===== src/rtl/time_base_gen.sv =====
// time_base_gen: one-second / half-second tick generator with a fast-set mode.
// The prescaler restarts its phase on every mode change, on sync, and while stopped.
module time_base_gen #(
  parameter int unsigned CLK_HZ      = 50000000,
  parameter int unsigned FAST_FACTOR = 8
) (
  input  logic clk,
  input  logic reset,
  input  logic run,
  input  logic fast,
  input  logic sync,
  output logic tc_time_base,
  output logic tc_half,
  output logic blink,
  output logic running
);

  localparam int unsigned CW = (CLK_HZ > 1) ? $clog2(CLK_HZ) : 1;

  localparam logic [CW-1:0] RUN_TERM  = CW'(CLK_HZ - 1);
  localparam logic [CW-1:0] HALF_TERM = CW'(CLK_HZ / 2 - 1);
  localparam logic [CW-1:0] FAST_TERM = CW'(CLK_HZ / FAST_FACTOR - 1);

  typedef enum logic [1:0] {
    STOP = 2'd0,
    RUN  = 2'd1,
    FAST = 2'd2
  } state_t;

  state_t          state;
  state_t          state_nxt;
  logic [CW-1:0]   cnt;
  logic [CW-1:0]   cnt_nxt;
  logic            tc_nxt;
  logic            half_nxt;
  logic            blink_nxt;

  // Mode selection: run has priority, then fast.
  always_comb begin
    state_nxt = STOP;
    if (run) begin
      state_nxt = fast ? FAST : RUN;
    end
  end

  // Prescaler and tick generation for the current mode.
  // A mode change wins over sync and over a coinciding terminal count, so
  // that tick is dropped and the new mode starts from a clean phase.
  always_comb begin
    cnt_nxt   = '0;
    tc_nxt    = 1'b0;
    half_nxt  = 1'b0;
    blink_nxt = blink;
    if (state_nxt != state) begin
      blink_nxt = (state_nxt == FAST);
    end else begin
      case (state)
        RUN: begin
          if (sync) begin
            blink_nxt = 1'b0;
          end else begin
            if (cnt == RUN_TERM) begin
              tc_nxt = 1'b1;
            end else begin
              cnt_nxt = cnt + CW'(1);
            end
            if ((cnt == HALF_TERM) || (cnt == RUN_TERM)) begin
              half_nxt  = 1'b1;
              blink_nxt = ~blink;
            end
          end
        end
        FAST: begin
          blink_nxt = 1'b1;
          if (!sync) begin
            if (cnt == FAST_TERM) begin
              tc_nxt = 1'b1;
            end else begin
              cnt_nxt = cnt + CW'(1);
            end
          end
        end
        default: begin
          blink_nxt = 1'b0;
        end
      endcase
    end
  end

  // State, prescaler and registered outputs; reset clears all asynchronously.
  always_ff @(posedge clk or negedge reset) begin
    if (!reset) begin
      state        <= STOP;
      cnt          <= '0;
      tc_time_base <= 1'b0;
      tc_half      <= 1'b0;
      blink        <= 1'b0;
      running      <= 1'b0;
    end else begin
      state        <= state_nxt;
      cnt          <= cnt_nxt;
      tc_time_base <= tc_nxt;
      tc_half      <= half_nxt;
      blink        <= blink_nxt;
      running      <= (state_nxt != STOP);
    end
  end

endmodule


===== config.mk =====
export PLATFORM = asap7
export DESIGN_NAME = time_base_gen
export DESIGN_NICKNAME = d
export VERILOG_FILES = /design/src/rtl/time_base_gen.sv
export SDC_FILE = /design/constraint.sdc
export NUM_CORES = 1
export LEC_CHECK = 0
export BUFFER_PORTS_ARGS = -buffer_cell BUFx2_ASAP7_75t_R
export CORE_UTILIZATION = 55
export CORNER = WC
export DETAILED_ROUTE_END_ITERATION = 8
export GPL_TIMING_DRIVEN = 0
export MAX_ROUTING_LAYER = M5
export PLACE_DENSITY = 0.8
export REMOVE_ABC_BUFFERS = 1
export SETUP_SLACK_MARGIN = 50.0
export SYNTH_ARGS = -nofsm -noshare
export SYNTH_HDL_FRONTEND = slang
export SYNTH_SLANG_ARGS = --single-unit

===== constraint.sdc =====
# times in ps, capacitances in fF
create_clock -name clk -period 910 [get_ports clk]
set_input_delay 182 -clock clk [delete_from_list [all_inputs] [get_ports clk]]
set_output_delay 182 -clock clk [all_outputs]
set_load 2 [all_outputs]

===== asap7_excerpts/config.mk =====
# Excerpt of asap7/config.mk
# The design's config.mk overrides what is set with ?=.
export DONT_USE_CELLS          = *x1p*_ASAP7* *xp*_ASAP7*
export DONT_USE_CELLS          += SDF* ICG*
export PLACE_DENSITY ?= 0.60
export MIN_ROUTING_LAYER       ?= M2
export MIN_CLK_ROUTING_LAYER   ?= M4
export MAX_ROUTING_LAYER       ?= M7

===== asap7_excerpts/tech.lef =====
# Excerpt of asap7/lef/asap7_tech_1x_201209.lef
LAYER M1
  TYPE ROUTING ;
  DIRECTION VERTICAL ;
  PITCH 0.036 ;
  WIDTH 0.018 ;
END M1
LAYER M2
  TYPE ROUTING ;
  DIRECTION HORIZONTAL ;
  WIDTH 0.018 ;
  PITCH 0.045 0.036 ;
END M2
LAYER M3
  TYPE ROUTING ;
  DIRECTION VERTICAL ;
  PITCH 0.036 ;
  WIDTH 0.018 ;
END M3
LAYER M4
  TYPE ROUTING ;
  DIRECTION HORIZONTAL ;
  PITCH 0.048 ;
  WIDTH 0.024 ;
END M4
LAYER M5
  TYPE ROUTING ;
  DIRECTION VERTICAL ;
  PITCH 0.048 ;
  WIDTH 0.024 ;
END M5
LAYER M6
  TYPE ROUTING ;
  DIRECTION HORIZONTAL ;
  PITCH 0.064 ;
  WIDTH 0.032 ;
END M6
LAYER M7
  TYPE ROUTING ;
  DIRECTION VERTICAL ;
  PITCH 0.064 ;
  WIDTH 0.032 ;
  TYPE ROUTING ;
  DIRECTION VERTICAL ;
END M7
# Excerpt of asap7/lef/asap7sc7p5t_28_R_1x_220121a.lef
SITE asap7sc7p5t
  CLASS CORE ;
  SIZE 0.054 BY 0.270 ;
END asap7sc7p5t

===== asap7_excerpts/setRC.tcl =====
# Excerpt of asap7/setRC.tcl
# kohm/um and fF/um, for estimates until the routed wires are extracted.
set_layer_rc -layer M2 -resistance 4.62311E-02 -capacitance 1.84542E-01
set_layer_rc -layer M3 -resistance 3.63251E-02 -capacitance 1.53955E-01
set_layer_rc -layer M4 -resistance 2.03083E-02 -capacitance 1.89434E-01
set_layer_rc -layer M5 -resistance 1.93005E-02 -capacitance 1.71593E-01
set_layer_rc -layer M6 -resistance 1.18619E-02 -capacitance 1.76146E-01
set_layer_rc -layer M7 -resistance 1.25311E-02 -capacitance 1.47030E-01
set_wire_rc -signal -resistance 3.23151E-02 -capacitance 1.73323E-01
set_wire_rc -clock -resistance 5.13971E-02 -capacitance 1.44549E-01

===== asap7_excerpts/cells.lib =====
/* Excerpt of the cell library that the flow read, with its values unchanged. Cells: for some kinds
   of gate, the type with the most instances after synthesis (run 1). Some cells of the worst setup
   path after layout (run 1) are included. Some of that path's arcs have their delay table, in full.
   The other tables are samples, cut to their first index points. Units and nominal conditions, the
   same in each file, are given once. Other cells, attributes and tables are omitted. */
/* asap7/lib/NLDM/asap7sc7p5t_INVBUF_RVT_SS_nldm_220122.lib.gz */
library (asap7sc7p5t_INVBUF_RVT_SS_nldm_211120) {
  delay_model : table_lookup;
  capacitive_load_unit (1,ff);
  leakage_power_unit : "1pW";
  time_unit : "1ps";
  voltage_unit : "1V";
  nom_temperature : 100;
  nom_voltage : 0.63;
  operating_conditions (PVT_0P63V_100C) {
    process : 1;
    temperature : 100;
    voltage : 0.63;
  }
  cell (INVx1_ASAP7_75t_R) {
    area : 0.04374;
    leakage_power () {
      value : 707.158;
    }
    pin (Y) {
      direction : output;
      function : "!A";
      max_capacitance : 46.08;
    }
    pin (A) {
      direction : input;
      capacitance : 0.578766;
      rise_capacitance : 0.578766;
      fall_capacitance : 0.578112;
    }
  }
}
/* asap7/lib/NLDM/asap7sc7p5t_SEQ_RVT_SS_nldm_220123.lib */
library (asap7sc7p5t_SEQ_RVT_SS_nldm_220123) {
  lu_table_template (delay_template_7x7) {
    variable_1 : input_net_transition;
    variable_2 : total_output_net_capacitance;
  }
  power_lut_template (passive_power_template_7x1) {
    variable_1 : input_transition_time;
  }
  cell (DFFASRHQNx1_ASAP7_75t_R) {
    area : 0.37908;
    leakage_power () {
      value : 4004.39;
    }
    pin (QN) {
      direction : output;
      function : "IQN";
      max_capacitance : 46.08;
      timing () {
        related_pin : "CLK";
        timing_sense : non_unate;
        timing_type : rising_edge;
        cell_fall (delay_template_7x7) {
          index_1 ("5, 10, 20, 40, 80, 160, 320");
          index_2 ("0.72, 1.44, 2.88, 5.76, 11.52, 23.04, 46.08");
          values ( \
            "80.3453, 89.6984, 103.894, 124.444, 157.11, 215.258, 327.35", \
            "82.1774, 91.5516, 105.75, 126.286, 158.988, 217.08, 329.112", \
            "85.879, 95.2297, 109.433, 129.978, 162.66, 220.817, 332.963", \
            "92.7843, 102.134, 116.347, 136.878, 169.595, 227.733, 339.94", \
            "103.8, 113.186, 127.4, 147.952, 180.674, 238.76, 350.848", \
            "119.48, 128.851, 143.06, 163.615, 196.357, 254.443, 366.515", \
            "141.763, 151.05, 165.217, 185.76, 218.484, 276.574, 388.898" \
          );
        }
      }
    }
    pin (CLK) {
      direction : input;
      capacitance : 0.433982;
      rise_capacitance : 0.433982;
      fall_capacitance : 0.433396;
      internal_power () {
        when : "(!D * !RESETN * !SETN * !QN)";
        rise_power (passive_power_template_7x1) {
          index_1 ("5, 10");
          values ( \
            "0.212268, 0.210696" \
          );
        }
      }
    }
    pin (D) {
      direction : input;
      capacitance : 0.527811;
      rise_capacitance : 0.527811;
      fall_capacitance : 0.521693;
    }
    pin (RESETN) {
      direction : input;
      capacitance : 0.704025;
      rise_capacitance : 0.704025;
      fall_capacitance : 0.701066;
    }
    pin (SETN) {
      direction : input;
      capacitance : 1.02641;
      rise_capacitance : 1.02641;
      fall_capacitance : 1.0259;
    }
    ff (IQN,IQNN) {
      clear : "!SETN";
      clocked_on : "CLK";
      next_state : "!D";
      preset : "!RESETN";
    }
  }
}
/* asap7/lib/NLDM/asap7sc7p5t_SIMPLE_RVT_SS_nldm_211120.lib.gz */
library (asap7sc7p5t_SIMPLE_RVT_SS_nldm_211120) {
  lu_table_template (delay_template_7x7_x1) {
    variable_1 : input_net_transition;
    variable_2 : total_output_net_capacitance;
  }
  cell (AND3x1_ASAP7_75t_R) {
    area : 0.08748;
    leakage_power () {
      value : 1507.8;
    }
    pin (Y) {
      direction : output;
      function : "(A * B * C)";
      max_capacitance : 46.08;
    }
    pin (A) {
      direction : input;
      capacitance : 0.548668;
      rise_capacitance : 0.547046;
      fall_capacitance : 0.548668;
    }
    pin (B) {
      direction : input;
      capacitance : 0.511133;
      rise_capacitance : 0.511133;
      fall_capacitance : 0.501984;
    }
    pin (C) {
      direction : input;
      capacitance : 0.510343;
      rise_capacitance : 0.510343;
      fall_capacitance : 0.499426;
    }
  }
  cell (NAND2x1_ASAP7_75t_R) {
    area : 0.08748;
    leakage_power () {
      value : 1019.9;
    }
    pin (Y) {
      direction : output;
      function : "(!A) + (!B)";
      max_capacitance : 46.08;
    }
    pin (A) {
      direction : input;
      capacitance : 0.924899;
      rise_capacitance : 0.924899;
      fall_capacitance : 0.89242;
    }
    pin (B) {
      direction : input;
      capacitance : 0.924444;
      rise_capacitance : 0.924352;
      fall_capacitance : 0.924444;
    }
  }
  cell (OR3x1_ASAP7_75t_R) {
    area : 0.08748;
    leakage_power () {
      value : 1201.74;
    }
    pin (Y) {
      direction : output;
      function : "(A) + (B) + (C)";
      max_capacitance : 46.08;
    }
    pin (A) {
      direction : input;
      capacitance : 0.549179;
      rise_capacitance : 0.549179;
      fall_capacitance : 0.548439;
    }
    pin (B) {
      direction : input;
      capacitance : 0.510903;
      rise_capacitance : 0.504309;
      fall_capacitance : 0.510903;
    }
    pin (C) {
      direction : input;
      capacitance : 0.511424;
      rise_capacitance : 0.50249;
      fall_capacitance : 0.511424;
    }
  }
  cell (OR4x1_ASAP7_75t_R) {
    area : 0.10206;
    pin (Y) {
      direction : output;
      function : "(A) + (B) + (C) + (D)";
      max_capacitance : 46.08;
      timing () {
        related_pin : "B";
        timing_sense : positive_unate;
        timing_type : combinational;
        cell_fall (delay_template_7x7_x1) {
          index_1 ("5, 10, 20, 40, 80, 160, 320");
          index_2 ("0.72, 1.44, 2.88, 5.76, 11.52, 23.04, 46.08");
          values ( \
            "53.5933, 59.8954, 70.001, 86.7188, 116.28, 172.637, 284.142", \
            "54.46, 60.7786, 70.8689, 87.5914, 117.189, 173.514, 285.011", \
            "56.2461, 62.5703, 72.6589, 89.3761, 118.943, 175.312, 286.807", \
            "60.2463, 66.5584, 76.6712, 93.4106, 122.963, 179.326, 290.829", \
            "68.0551, 74.5163, 84.7357, 101.497, 131.176, 187.468, 298.966", \
            "79.5323, 86.1476, 96.8014, 114.194, 144.554, 201.183, 312.567", \
            "98.5122, 105.698, 116.668, 134.674, 165.344, 222.549, 334.694" \
          );
        }
      }
    }
    pin (A) {
      direction : input;
      capacitance : 0.553988;
      rise_capacitance : 0.553988;
      fall_capacitance : 0.55117;
    }
    pin (B) {
      direction : input;
      capacitance : 0.50988;
      rise_capacitance : 0.503481;
      fall_capacitance : 0.50988;
    }
    pin (C) {
      direction : input;
      capacitance : 0.505853;
      rise_capacitance : 0.497947;
      fall_capacitance : 0.505853;
    }
    pin (D) {
      direction : input;
      capacitance : 0.524946;
      rise_capacitance : 0.515291;
      fall_capacitance : 0.524946;
    }
  }
}

# Use of the excerpt's cells after synthesis (run 1)
[synth_cell_usage] lib_cell="DFFASRHQNx1" count=32 area_um2=12.131
[synth_cell_usage] lib_cell="AND3x1" count=18 area_um2=1.575
[synth_cell_usage] lib_cell="INVx1" count=16 area_um2=0.700
[synth_cell_usage] lib_cell="NAND2x1" count=11 area_um2=0.962
[synth_cell_usage] lib_cell="OR3x1" count=10 area_um2=0.875
[synth_cell_usage] lib_cell="OR4x1" count=6 area_um2=0.612
[synth_cell_usage] lib_cell="other types (22)" count=79 area_um2=8.733
[synth_cell_usage] lib_cell="total" count=172 area_um2=25.588

# Slew, load and delay along the final worst setup path (run 1)
# Loads are pin plus wire capacitance. Wire resistance can move a delay away from a plain table lookup.
[layout_path_start] path_type="flip-flop to flip-flop" launch_clock_arrival_ps=76.1
[layout_path_arcs] lib_cell="DFFASRHQNx1" arc="CLK->QN" edge_in_out="rise->fall" input_wire_delay_ps=0.0 input_transition_ps=48.0 fanout=6 load_cap_fF=4.15 cell_delay_ps=127.5 out_arrival_ps=203.6
[layout_path_arcs] lib_cell="OR5x1" arc="E->Y" edge_in_out="fall->fall" input_wire_delay_ps=0.2 input_transition_ps=74.6 fanout=6 load_cap_fF=4.92 cell_delay_ps=112.1 out_arrival_ps=315.9
[layout_path_arcs] lib_cell="OR4x1" arc="B->Y" edge_in_out="fall->fall" input_wire_delay_ps=0.4 input_transition_ps=72.3 fanout=5 load_cap_fF=3.64 cell_delay_ps=87.4 out_arrival_ps=403.8
[layout_path_arcs] lib_cell="OR3x1" arc="B->Y" edge_in_out="fall->fall" input_wire_delay_ps=0.4 input_transition_ps=54.3 fanout=10 load_cap_fF=8.38 cell_delay_ps=95.4 out_arrival_ps=499.6
[layout_path_arcs] lib_cell="XOR2x2" arc="B->Y" edge_in_out="fall->rise" input_wire_delay_ps=0.8 input_transition_ps=98.9 fanout=1 load_cap_fF=0.60 cell_delay_ps=69.6 out_arrival_ps=570.1
[layout_path_arcs] lib_cell="AND2x2" arc="B->Y" edge_in_out="rise->rise" input_wire_delay_ps=0.0 input_transition_ps=17.1 fanout=1 load_cap_fF=0.62 cell_delay_ps=28.7 out_arrival_ps=598.8
[layout_capture] t_arrival_ps=598.9 required_ps=958.4 setup_slack_ps=359.5

==> metrics.yaml, run 1 <==
multi_input_comb_area_um2: 11.4
start_kind: "flip-flop"
setup_tns_ps: 0
synth_cells: 172
core_um2: 43.7
die_h_um: 8.82
ctsHoldBuffers: 0
drive_gt1_share_pct: 19.9
timing.slew.headroom_pct: 19.1
clk_pin_slew_ps: 48
synth_seq_cells: 32
grt_max_degree: 33
drc: 0
timing.rr.end: "cnt[21]"
tightestPinTransition_ps: 259
fin_worst_skew_ps: 7.54
ys_types: 28
crit_fanout: 10
crit_type: "reg -> reg"
wl_m4_um: 40
clock_latency_ps: 77
cts_resized: 0
end_kind: "flip-flop"
cp.required_ps: 958
globalplace.congestion: 0.592
placedInstanceArea_um2: 27.6
synthArstFlopShare_pct: 100
clock_path_buffers: 2
wl_per_cell_um: 1.56
port_buffers: 8
n_antenna_cell: 0
crit_path_end: "cnt[21]"
timing.fmax_mhz: 1820
synthesis.area_um2: 25.6
r2r_cells: 5
synth_area_per_cell_um2: 0.149
num-nets-final: 210
yosysSeqAreaShare_pct: 47.4
yosys.area.top_type: "DFFASRHQNx1"
peakVddDrop_mv: 0.623
first_pass_iters: 3
dr_wl_m3_um: 207
wl_m2_um: 144
grt_pass1_wl_um: 696
row_count: 24
initial_core_util_pct: 58.5
layoutNonFillerInstCount: 254
cts_tree: "built"
rrSetupSlack_ps: 359
numClockSinks: 32
antenna_left: 0
seq_area_um2: 12.1
min_path_type: "in -> reg"
postCtsSetupRepairBufs: 0
cp.arrival_ps: 599
min_period_ps: 551
io_pins: 9
grt-ovfl-total: 0
final_area_um2: 28.4
placed_cells: 246
worstHoldPathCells: 1
vias: 1656
cap_violations: 0
dieWidth_um: 8.82
yosysTopAreaCellShare_pct: 47.4
rsz0062_at_grt: "false"
final.period_utilization_pct: 60.5
finalSetupViolCount: 0
fill_cells: 214
power.leakage_nw: 263
numCtsBuffers: 5
drt_wl_total_um: 397
synthTopCellsByArea: "DFFASRHQNx1, AND3x1, OAI21x1"
clockRootBuffer: "BUFx2"
dieArea_um2: 77.8
routed_via_density: 6.52
grt_usage_pct: 9.06
p_per_area_nw_per_um2: 1510
utilization_pct: 64.9
yosys-top-cells-count: "DFFASRHQNx1, AND3x1, INVx1, NAND2x1, OR3x1"
hold_violations: 0
r2r_start: "cnt[0]"
dp_hpwl_um: 288
final_max_slew_viol_count: 0
grt_pass1_vias: 1584
htree_levels: 2
yosys_warnings: 1
status: "complete, no violations"
crit_path_start: "cnt[0]"
drt_iter0_drc: 33
synth_most_common_cell: "DFFASRHQNx1"
syn_to_final_growth_pct: 11.0
synth_flop_cell: "DFFASRHQNx1"
cells in the final DEF, fill, tap and decap left out:
cell / instances
INVx1: 16
OA211x2: 6
AO32x1: 1
OR3x1: 10
NAND2x1: 11
NAND3x1: 2
AOI211x1: 2
AND5x1: 4
AO21x1: 2
OR5x1: 6
OAI21x1: 9
AND2x2: 7
NOR3x1: 2
OR4x1: 6
AND3x1: 18
AND4x1: 2
AND3x2: 1
INVx3: 1
BUFx2: 13
XOR2x2: 3
NOR2x1: 9
DFFASRHQNx1: 32
TIEHIx1: 32
BUFx8: 2
OR2x2: 6
XNOR2x2: 2
OAI22x1: 1
cells by family (layout without fill, tap and decap cells):
family / Yosys count / after routing / synth area share (%)
buffers and inverters: 29 / 32 / 7.86
other: 1 / 32 / 0.171
AND/OR/NAND/NOR: 84 / 84 / 31.5
AO/OA/AOI/OAI: 21 / 21 / 9.91
flip-flops: 32 / 32 / 47.4
XOR/XNOR: 5 / 5 / 3.13
power by group:
group	switching, mW	leakage [nW]	internal (mW)
logic	0.00215	191	0.000591
registers	0.000148	59.1	0.0184
clock network	0.0109	12.4	0.0105
routing by layer:
metal / GRT usage, % / up-vias / part of all wire, %
M7: - / - / 0
M6: - / 0 / 0
M5: 1.67 / 0 / 1.3
M4: 2.61 / 9 / 10
M3: 14.4 / 95 / 52
M2: 15.1 / 922 / 36
M1: - / 630 / -
critical path, stage by stage (launching register included):
cell and delay (ps):
DFFASRHQNx1 127, OR5x1 112, OR4x1 87, OR3x1 95, XOR2x2 70, AND2x2 29
sequential cells by signal, indices dropped and copies added (netlist names):
register      flops
cnt              26
state             2
blink             1
running           1
tc_half           1
tc_time_base      1
metrics by stage:
stage | worst slack, ps | power, mW | hold slack [ps]
after floorplan | 400 | 0.0210 | 103
after global placement | 347 | 0.0221 | 107
after detailed placement | 342 | 0.0221 | 109
after CTS | 362 | 0.0430 | 105
after global routing | 350 | 0.0443 | 101
final | 359 | 0.0430 | 106
area by class of cell:
cell class | instances | area share (%)
Sequential cell | 32 | 42.7
Tie cell | 32 | 4.93
Clock buffer | 7 | 2.52
Inverter | 16 | 2.46
Tap cell | 48 | 4.93
Clock inverter | 1 | 0.257
Multi-Input combinational cell | 110 | 40.1
Timing Repair Buffer | 8 | 2.05
worst min-delay path by stage:
| stage | from | end | slack (ps) |
|---|---|---|---|
| finish | run | running | 106 |
| global route | run | running | 101 |
| CTS | run | running | 105 |
| detailed placement | cnt[3] | cnt[3] | 109 |
| global placement | cnt[3] | cnt[3] | 107 |
| floorplan | cnt[3] | cnt[3] | 103 |
No activity file was read; power rests on OpenSTA's default activity.
==> run 2, diff against run 1 <==
Settings changed: ABC_AREA set to 1, PLACE_DENSITY 0.8 to 0.82.
Clock period 910 ps to 440 ps, I/O delays scaled along.
==> metrics.yaml, run 2 <==
status: "finished, violations left"
violations: "negative setup slack"
grt-ovfl-total: 0  # unchanged
htree_levels: 2  # unchanged
layout_common_cells: "BUFx2, NOR2x1, NAND2x1"
crit_type: "reg -> reg"
min_path_type: "in -> reg"
numCtsBuffers: 5  # unchanged
finalSetupViolCount: 10  # +10
ctsHoldBuffers: 0  # unchanged
globalplace.congestion: 0.596  # +0.69%
placedInstanceArea_um2: 39.9  # +44%
yosys-top-cells-count: "NOR2x1, NAND2x1, INVx1, DFFASRHQNx1, AND2x2"
cp.arrival_ps: 498  # -101 ps
yosysTopAreaCellShare_pct: 32.5  # -15 points
crit_fanout: 5  # -5
drt_wl_total_um: 852  # +110%
dieArea_um2: 105  # +35%
end_kind: "flip-flop"
antenna_left: 0  # unchanged
synth_most_common_cell: "NOR2x1"
numClockSinks: 32  # unchanged
timing.slew.headroom_pct: 34.6  # +15 points
start_kind: "flip-flop"
dp_hpwl_um: 467  # +62%
rsz0062_at_grt: "true"
final.period_utilization_pct: 102  # +41 points
synthesis.area_um2: 37.3  # +46%
yosys.area.top_type: "DFFASRHQNx1"
min_period_ps: 448  # -103 ps
dieWidth_um: 10.2  # +16%
p_switching_mw: 0.0324  # +150%
cp.required_ps: 490  # -468 ps
largest_reg_flops: 26  # unchanged
routed_via_density: 6.05  # -7.3%
ys_types: 26  # -7.1%
yosys_warnings: 1  # unchanged
clk_pin_slew_ps: 54  # +6 ps
pre_cts_ws_ps: -78.2  # -420 ps
power.leakage_nw: 605  # +130%
drt_iter0_drc: 63  # +91%
synth_flop_cell: "DFFASRHQNx1"
tightestPinTransition_ps: 209  # -49.5 ps
grt_usage_pct: 13.0  # +4.0 points
clockRootBuffer: "BUFx2"
die_h_um: 10.2  # +16%
peakVddDrop_mv: 0.999  # +60%
p_int_mw: 0.0722  # +140%
core_um2: 66.0  # +51%
p_per_area_nw_per_um2: 2180  # +44%
final_max_slew_viol_count: 0  # unchanged
power_frac_clock_pct: 50.9  # +1.0 points
total_power_mw: 0.105  # +140%
p_comb_share_pct: 12.1  # +5.3 points
hold_violations: 0  # unchanged
clock_latency_ps: 81  # +4 ps
swShare_pct: 30.8  # +0.072 points
final_area_um2: 48.2  # +70%
synth_cells: 291  # +69%
synthArstFlopShare_pct: 100  # unchanged
cts_tree: "built"
vias: 2811  # +70%
io_pins: 9  # unchanged
yosysSeqAreaShare_pct: 32.5  # -15 points
layout_setup_ws_ps: -7.89  # -367 ps
synth_area_per_cell_um2: 0.128  # -14%
grt_pass1_vias: 2635  # +66%
final_common_cell: "BUFx2"
wl_per_cell_um: 1.83  # +17%
grt_max_degree: 33  # unchanged
first_pass_iters: 4  # +1
fin_worst_skew_ps: 10.7  # +3.13 ps
reg.largest.list: "cnt: 26 flops, state: 2 flops"
n_antenna_cell: 0  # unchanged
initial_core_util_pct: 56.4  # -2.1 points
port_buffers: 8  # unchanged
cap_violations: 0  # unchanged
grt_pass1_wl_um: 1270  # +82%
drive_gt1_share_pct: 41.0  # +21 points
synthTopCellsByArea: "DFFASRHQNx1, NOR2x1, NAND2x1"
synth_seq_cells: 32  # unchanged
syn_to_final_growth_pct: 29.2
clock_path_buffers: 2  # unchanged
drc: 0  # unchanged
row_count: 30  # +25%
num-nets-final: 409  # +95%
timing.fmax_mhz: 2230  # +23%
power_frac_seq_pct: 37.0  # -6.3 points
largest_register: "cnt"
==> run 2: changes by cell type after synthesis, sizes merged, moves of 7 or more <==
cell	before	now
INV	16	42
NAND3	2	11
NAND2	11	50
XOR2	3	17
AND4	2	9
AND2	7	32
AND3	19	2
OR3	10	2
NOR2	9	54
==> run 2: metal layers <==
layer / wire length (um) / track usage (%) / vias up
M7: 0 / - / -
M6: 0 / - / 0
M5: 25 / 2.42 / 0
M4: 88 / 2.80 / 25
M3: 457 / 22.1 / 192
M2: 281 / 21.0 / 1518
M1: - / - / 1076
==> run 2: stage by stage <==
step | util (%) | hold slack, ps | TNS [ps] | instances
after CTS | 70.5 | 16.9 | 0 | 447
after global placement | 60.4 | 81.8 | -1509 | 380
after detailed placement | 60.4 | 84.8 | -1587 | 380
after floorplan | - | 59.8 | -360 | 312
final | 72.9 | 16.5 | -29.1 | 465
after global routing | 72.9 | 12.6 | -77.9 | 465
==> run 2: final timing paths <==
path / from / end / slack, ps / cells after the start
setup / recovery: cnt[11] / cnt[20] / -8 / 9
hold / removal: run / running / 17 / 1
setup reg to reg: cnt[11] / cnt[20] / -8 / 9
hold reg to reg: blink / blink / 82 / 1
max in group asynchronous: reset / cnt[23] / 346 / 1
min in group asynchronous: reset / cnt[11] / 39 / 1
==> run 2: cell type report <==
class                      count  area, um^2
sequential                    32        12.1
timing repair buffer          83        6.69
fill                         268        17.9
inverter                      42        1.91
clock buffer                   8       0.948
tie                           32        1.40
tap                           60        1.75
multi-input combinational    208        23.3
==> run 2: kinds of logic after synthesis <==
| kind of cell | synth area share [%] |
|---|---|
| simple gates | 45.0 |
| buf+inv | 7.94 |
| flops | 32.5 |
| compound gates | 6.22 |
| xor+xnor | 8.17 |
| other cells | 0.117 |
==> run 2: what timing repair did <==
| action | 4_1_cts | 5_1_grt |
|---|---|---|
| resized for setup | 18 | 8 |
| setup buffers | 57 | 18 |
| pin swaps | 33 | 16 |
| gates cloned | 2 | 0 |
| setup endpoints to repair | 27 | 29 |
==> run 2: power by group through the flow <==
stage                     logic (mW)  clock network, mW  registers (mW)
after global placement        0.0103                  0          0.0403
after detailed placement      0.0106                  0          0.0404
after CTS                     0.0123             0.0536          0.0389
after floorplan              0.00747                  0          0.0403
final                         0.0127             0.0536          0.0389
after global routing          0.0135             0.0554          0.0389
==> run 2: critical path: stages (launching register included) <==
cell	delay [ps]
DFFASRHQNx1	137
INVx2	31
NOR2x1	23
NAND2x1	20
NOR2x1	18
NAND2x1	26
OAI21x1	47
NAND2x2	44
BUFx6f	38
AND2x4	28
==> run 3, diff against run 2 <==
==> constraint.sdc (replaced) <==
# times in ps, capacitances in fF
create_clock -name clk -period 440 [get_ports clk]
set_input_delay 0 -clock clk [delete_from_list [all_inputs] [get_ports clk]]
set_output_delay 0 -clock clk [all_outputs]
set_load 2 [all_outputs]
==> metrics.yaml, run 3 (synthesis gave the netlist of run 2 again) <==
num-nets-final: 423  # +3.4%
final_common_cell: "BUFx2"
row_count: 30  # unchanged
multi_input_comb_area_um2: 23.5  # +0.81%
dp_hpwl_um: 467  # unchanged
dieArea_um2: 105  # unchanged
pre_cts_ws_ps: -78.2  # unchanged
grt_usage_pct: 13.4  # +0.39 points
placedInstanceArea_um2: 39.9  # unchanged
wl_m2_um: 275  # -2.1%
antenna_left: 0  # unchanged
start_kind: "flip-flop"
vias: 2964  # +5.4%
status: "finished, violations left"
core_um2: 66.0  # unchanged
drc: 0  # unchanged
grt_max_degree: 33  # unchanged
wl_per_cell_um: 1.94  # +5.9%
grt_pass1_wl_um: 1300  # +2.4%
final.period_utilization_pct: 103  # +1.5 points
layout_common_cells: "BUFx2, NOR2x1, NAND2x1"
routed_via_density: 6.19  # +2.4%
dr_wl_m3_um: 503  # +10%
seq_area_um2: 12.1  # unchanged
clock_latency_ps: 82  # +2 ps
clock_path_buffers: 2  # unchanged
peakVddDrop_mv: 0.936  # -6.4%
rsz0062_at_grt: "true"
wl_m4_um: 106  # +20%
grt_pass1_vias: 2699  # +2.4%
fill_cells: 256  # -4.5%
n_antenna_cell: 0  # unchanged
port_buffers: 8  # unchanged
fin_worst_skew_ps: 10.6  # -0.0184 ps
cap_violations: 0  # unchanged
setup_tns_ps: -108  # -78.6 ps
drt_iter0_drc: 67  # +6.3%
syn_to_final_growth_pct: 32.5
dieWidth_um: 10.2  # unchanged
hold_violations: 10  # +10
io_pins: 9  # unchanged
end_kind: "flip-flop"
htree_levels: 2  # unchanged
first_pass_iters: 4  # unchanged
timing.slew.headroom_pct: 30.8  # -3.8 points
final_max_slew_viol_count: 0  # unchanged
largest_reg_flops: 26  # unchanged
numCtsBuffers: 5  # unchanged
crit_type: "reg -> reg"
initial_core_util_pct: 56.4  # unchanged
grt-ovfl-total: 0  # unchanged
violations: "negative hold slack, negative setup slack"
finalSetupViolCount: 17  # +7
die_h_um: 10.2  # unchanged
drive_gt1_share_pct: 43.2  # +2.2 points
drt_wl_total_um: 929  # +9.0%
cp.arrival_ps: 506  # +8 ps
clockRootBuffer: "BUFx2"
min_period_ps: 454  # +6.42 ps
crit_fanout: 5  # unchanged
tightestPinTransition_ps: 221  # +12.1 ps
numClockSinks: 32  # unchanged
reg.largest.list: "cnt: 26 flops, state: 2 flops"
cts_tree: "built"
clk_pin_slew_ps: 55  # about the same
dr.max_layer_used: "M5"
p_per_area_nw_per_um2: 2160  # -1.1%
power.leakage_nw: 625  # +3.3%
largest_register: "cnt"
final_area_um2: 49.4  # +2.5%
hold_slack_ps: -8.30  # -24.8 ps
min_path_type: "in -> async"
total_power_mw: 0.107  # +1.4%
layout_setup_ws_ps: -14.3  # -6.42 ps
globalplace.congestion: 0.596  # unchanged
timing.fmax_mhz: 2200  # -1.4%
cp.required_ps: 492  # about the same
==> run 3: cell types whose count changed in the layout (fill, tap and decap cells not counted), sizes merged <==
cell  previous run  this run
BUF             91       105
==> run 3: layout make-up <==
cell class | count | share of cell area [%]
clock buffers | 8 | 1.92
tie cells | 32 | 2.83
repair buffers | 97 | 15.6
multi-input cells | 208 | 47.7
well taps | 60 | 3.54
inverters | 42 | 3.84
flip-flops and latches | 32 | 24.6
==> run 3: power by group <==
| part | internal (mW) | total (mW) | leakage (nW) | switching, mW |
|---|---|---|---|---|
| Combinational | 0.00463 | 0.0137 | 549 | 0.00855 |
| Sequential | 0.0384 | 0.0389 | 59.2 | 0.000507 |
| Clock | 0.0299 | 0.0541 | 16.5 | 0.0242 |
==> run 3: through the flow <==
| stage | utilization [%] | instances |
|---|---|---|
| 2_1_floorplan | - | 312 |
| 3_3_place_gp | 60.4 | 380 |
| 3_5_place_dp | 60.4 | 380 |
| 4_1_cts | 71.3 | 454 |
| 5_1_grt | 74.8 | 479 |
| 6_report | 74.8 | 479 |
==> run 3: layer usage <==
| metal | vias up | GRT usage [%] |
|---|---|---|
| M6 | 0 | - |
| M5 | 0 | 2.88 |
| M4 | 32 | 2.68 |
| M7 | - | - |
| M3 | 241 | 23.4 |
| M1 | 1103 | - |
| M2 | 1588 | 20.8 |
==> run 3: final timing paths <==
kind                              start            to  slack [ps]  cells past startpoint
worst max-delay path            cnt[11]       cnt[12]         -14                      9
worst min-delay path              reset       cnt[11]          -8                      3
worst max register to register  cnt[11]       cnt[12]         -14                      9
worst min register to register    blink         blink          83                      1
max in group asynchronous         reset        cnt[4]         383                      3
min in group clk                   sync  tc_time_base           3                      5
==> run 3: repair_timing <==
action	4_1_cts	5_1_grt
pin swaps	33	20
hold endpoints to repair	35	0
gates cloned	2	0
endpoints found under the setup margin	27	29
setup buffers	57	25
gates resized for setup	18	10
hold buffers	7	0
==> run 3: critical path, stage by stage, from the launching register on <==
cell,delay [ps]
DFFASRHQNx1,133
INVx2,30
NOR2x1,24
NAND2x1,21
NOR2x1,21
NAND2x1,29
OAI21x1,48
NAND2x2,45
BUFx6f,39
AND2x4,28
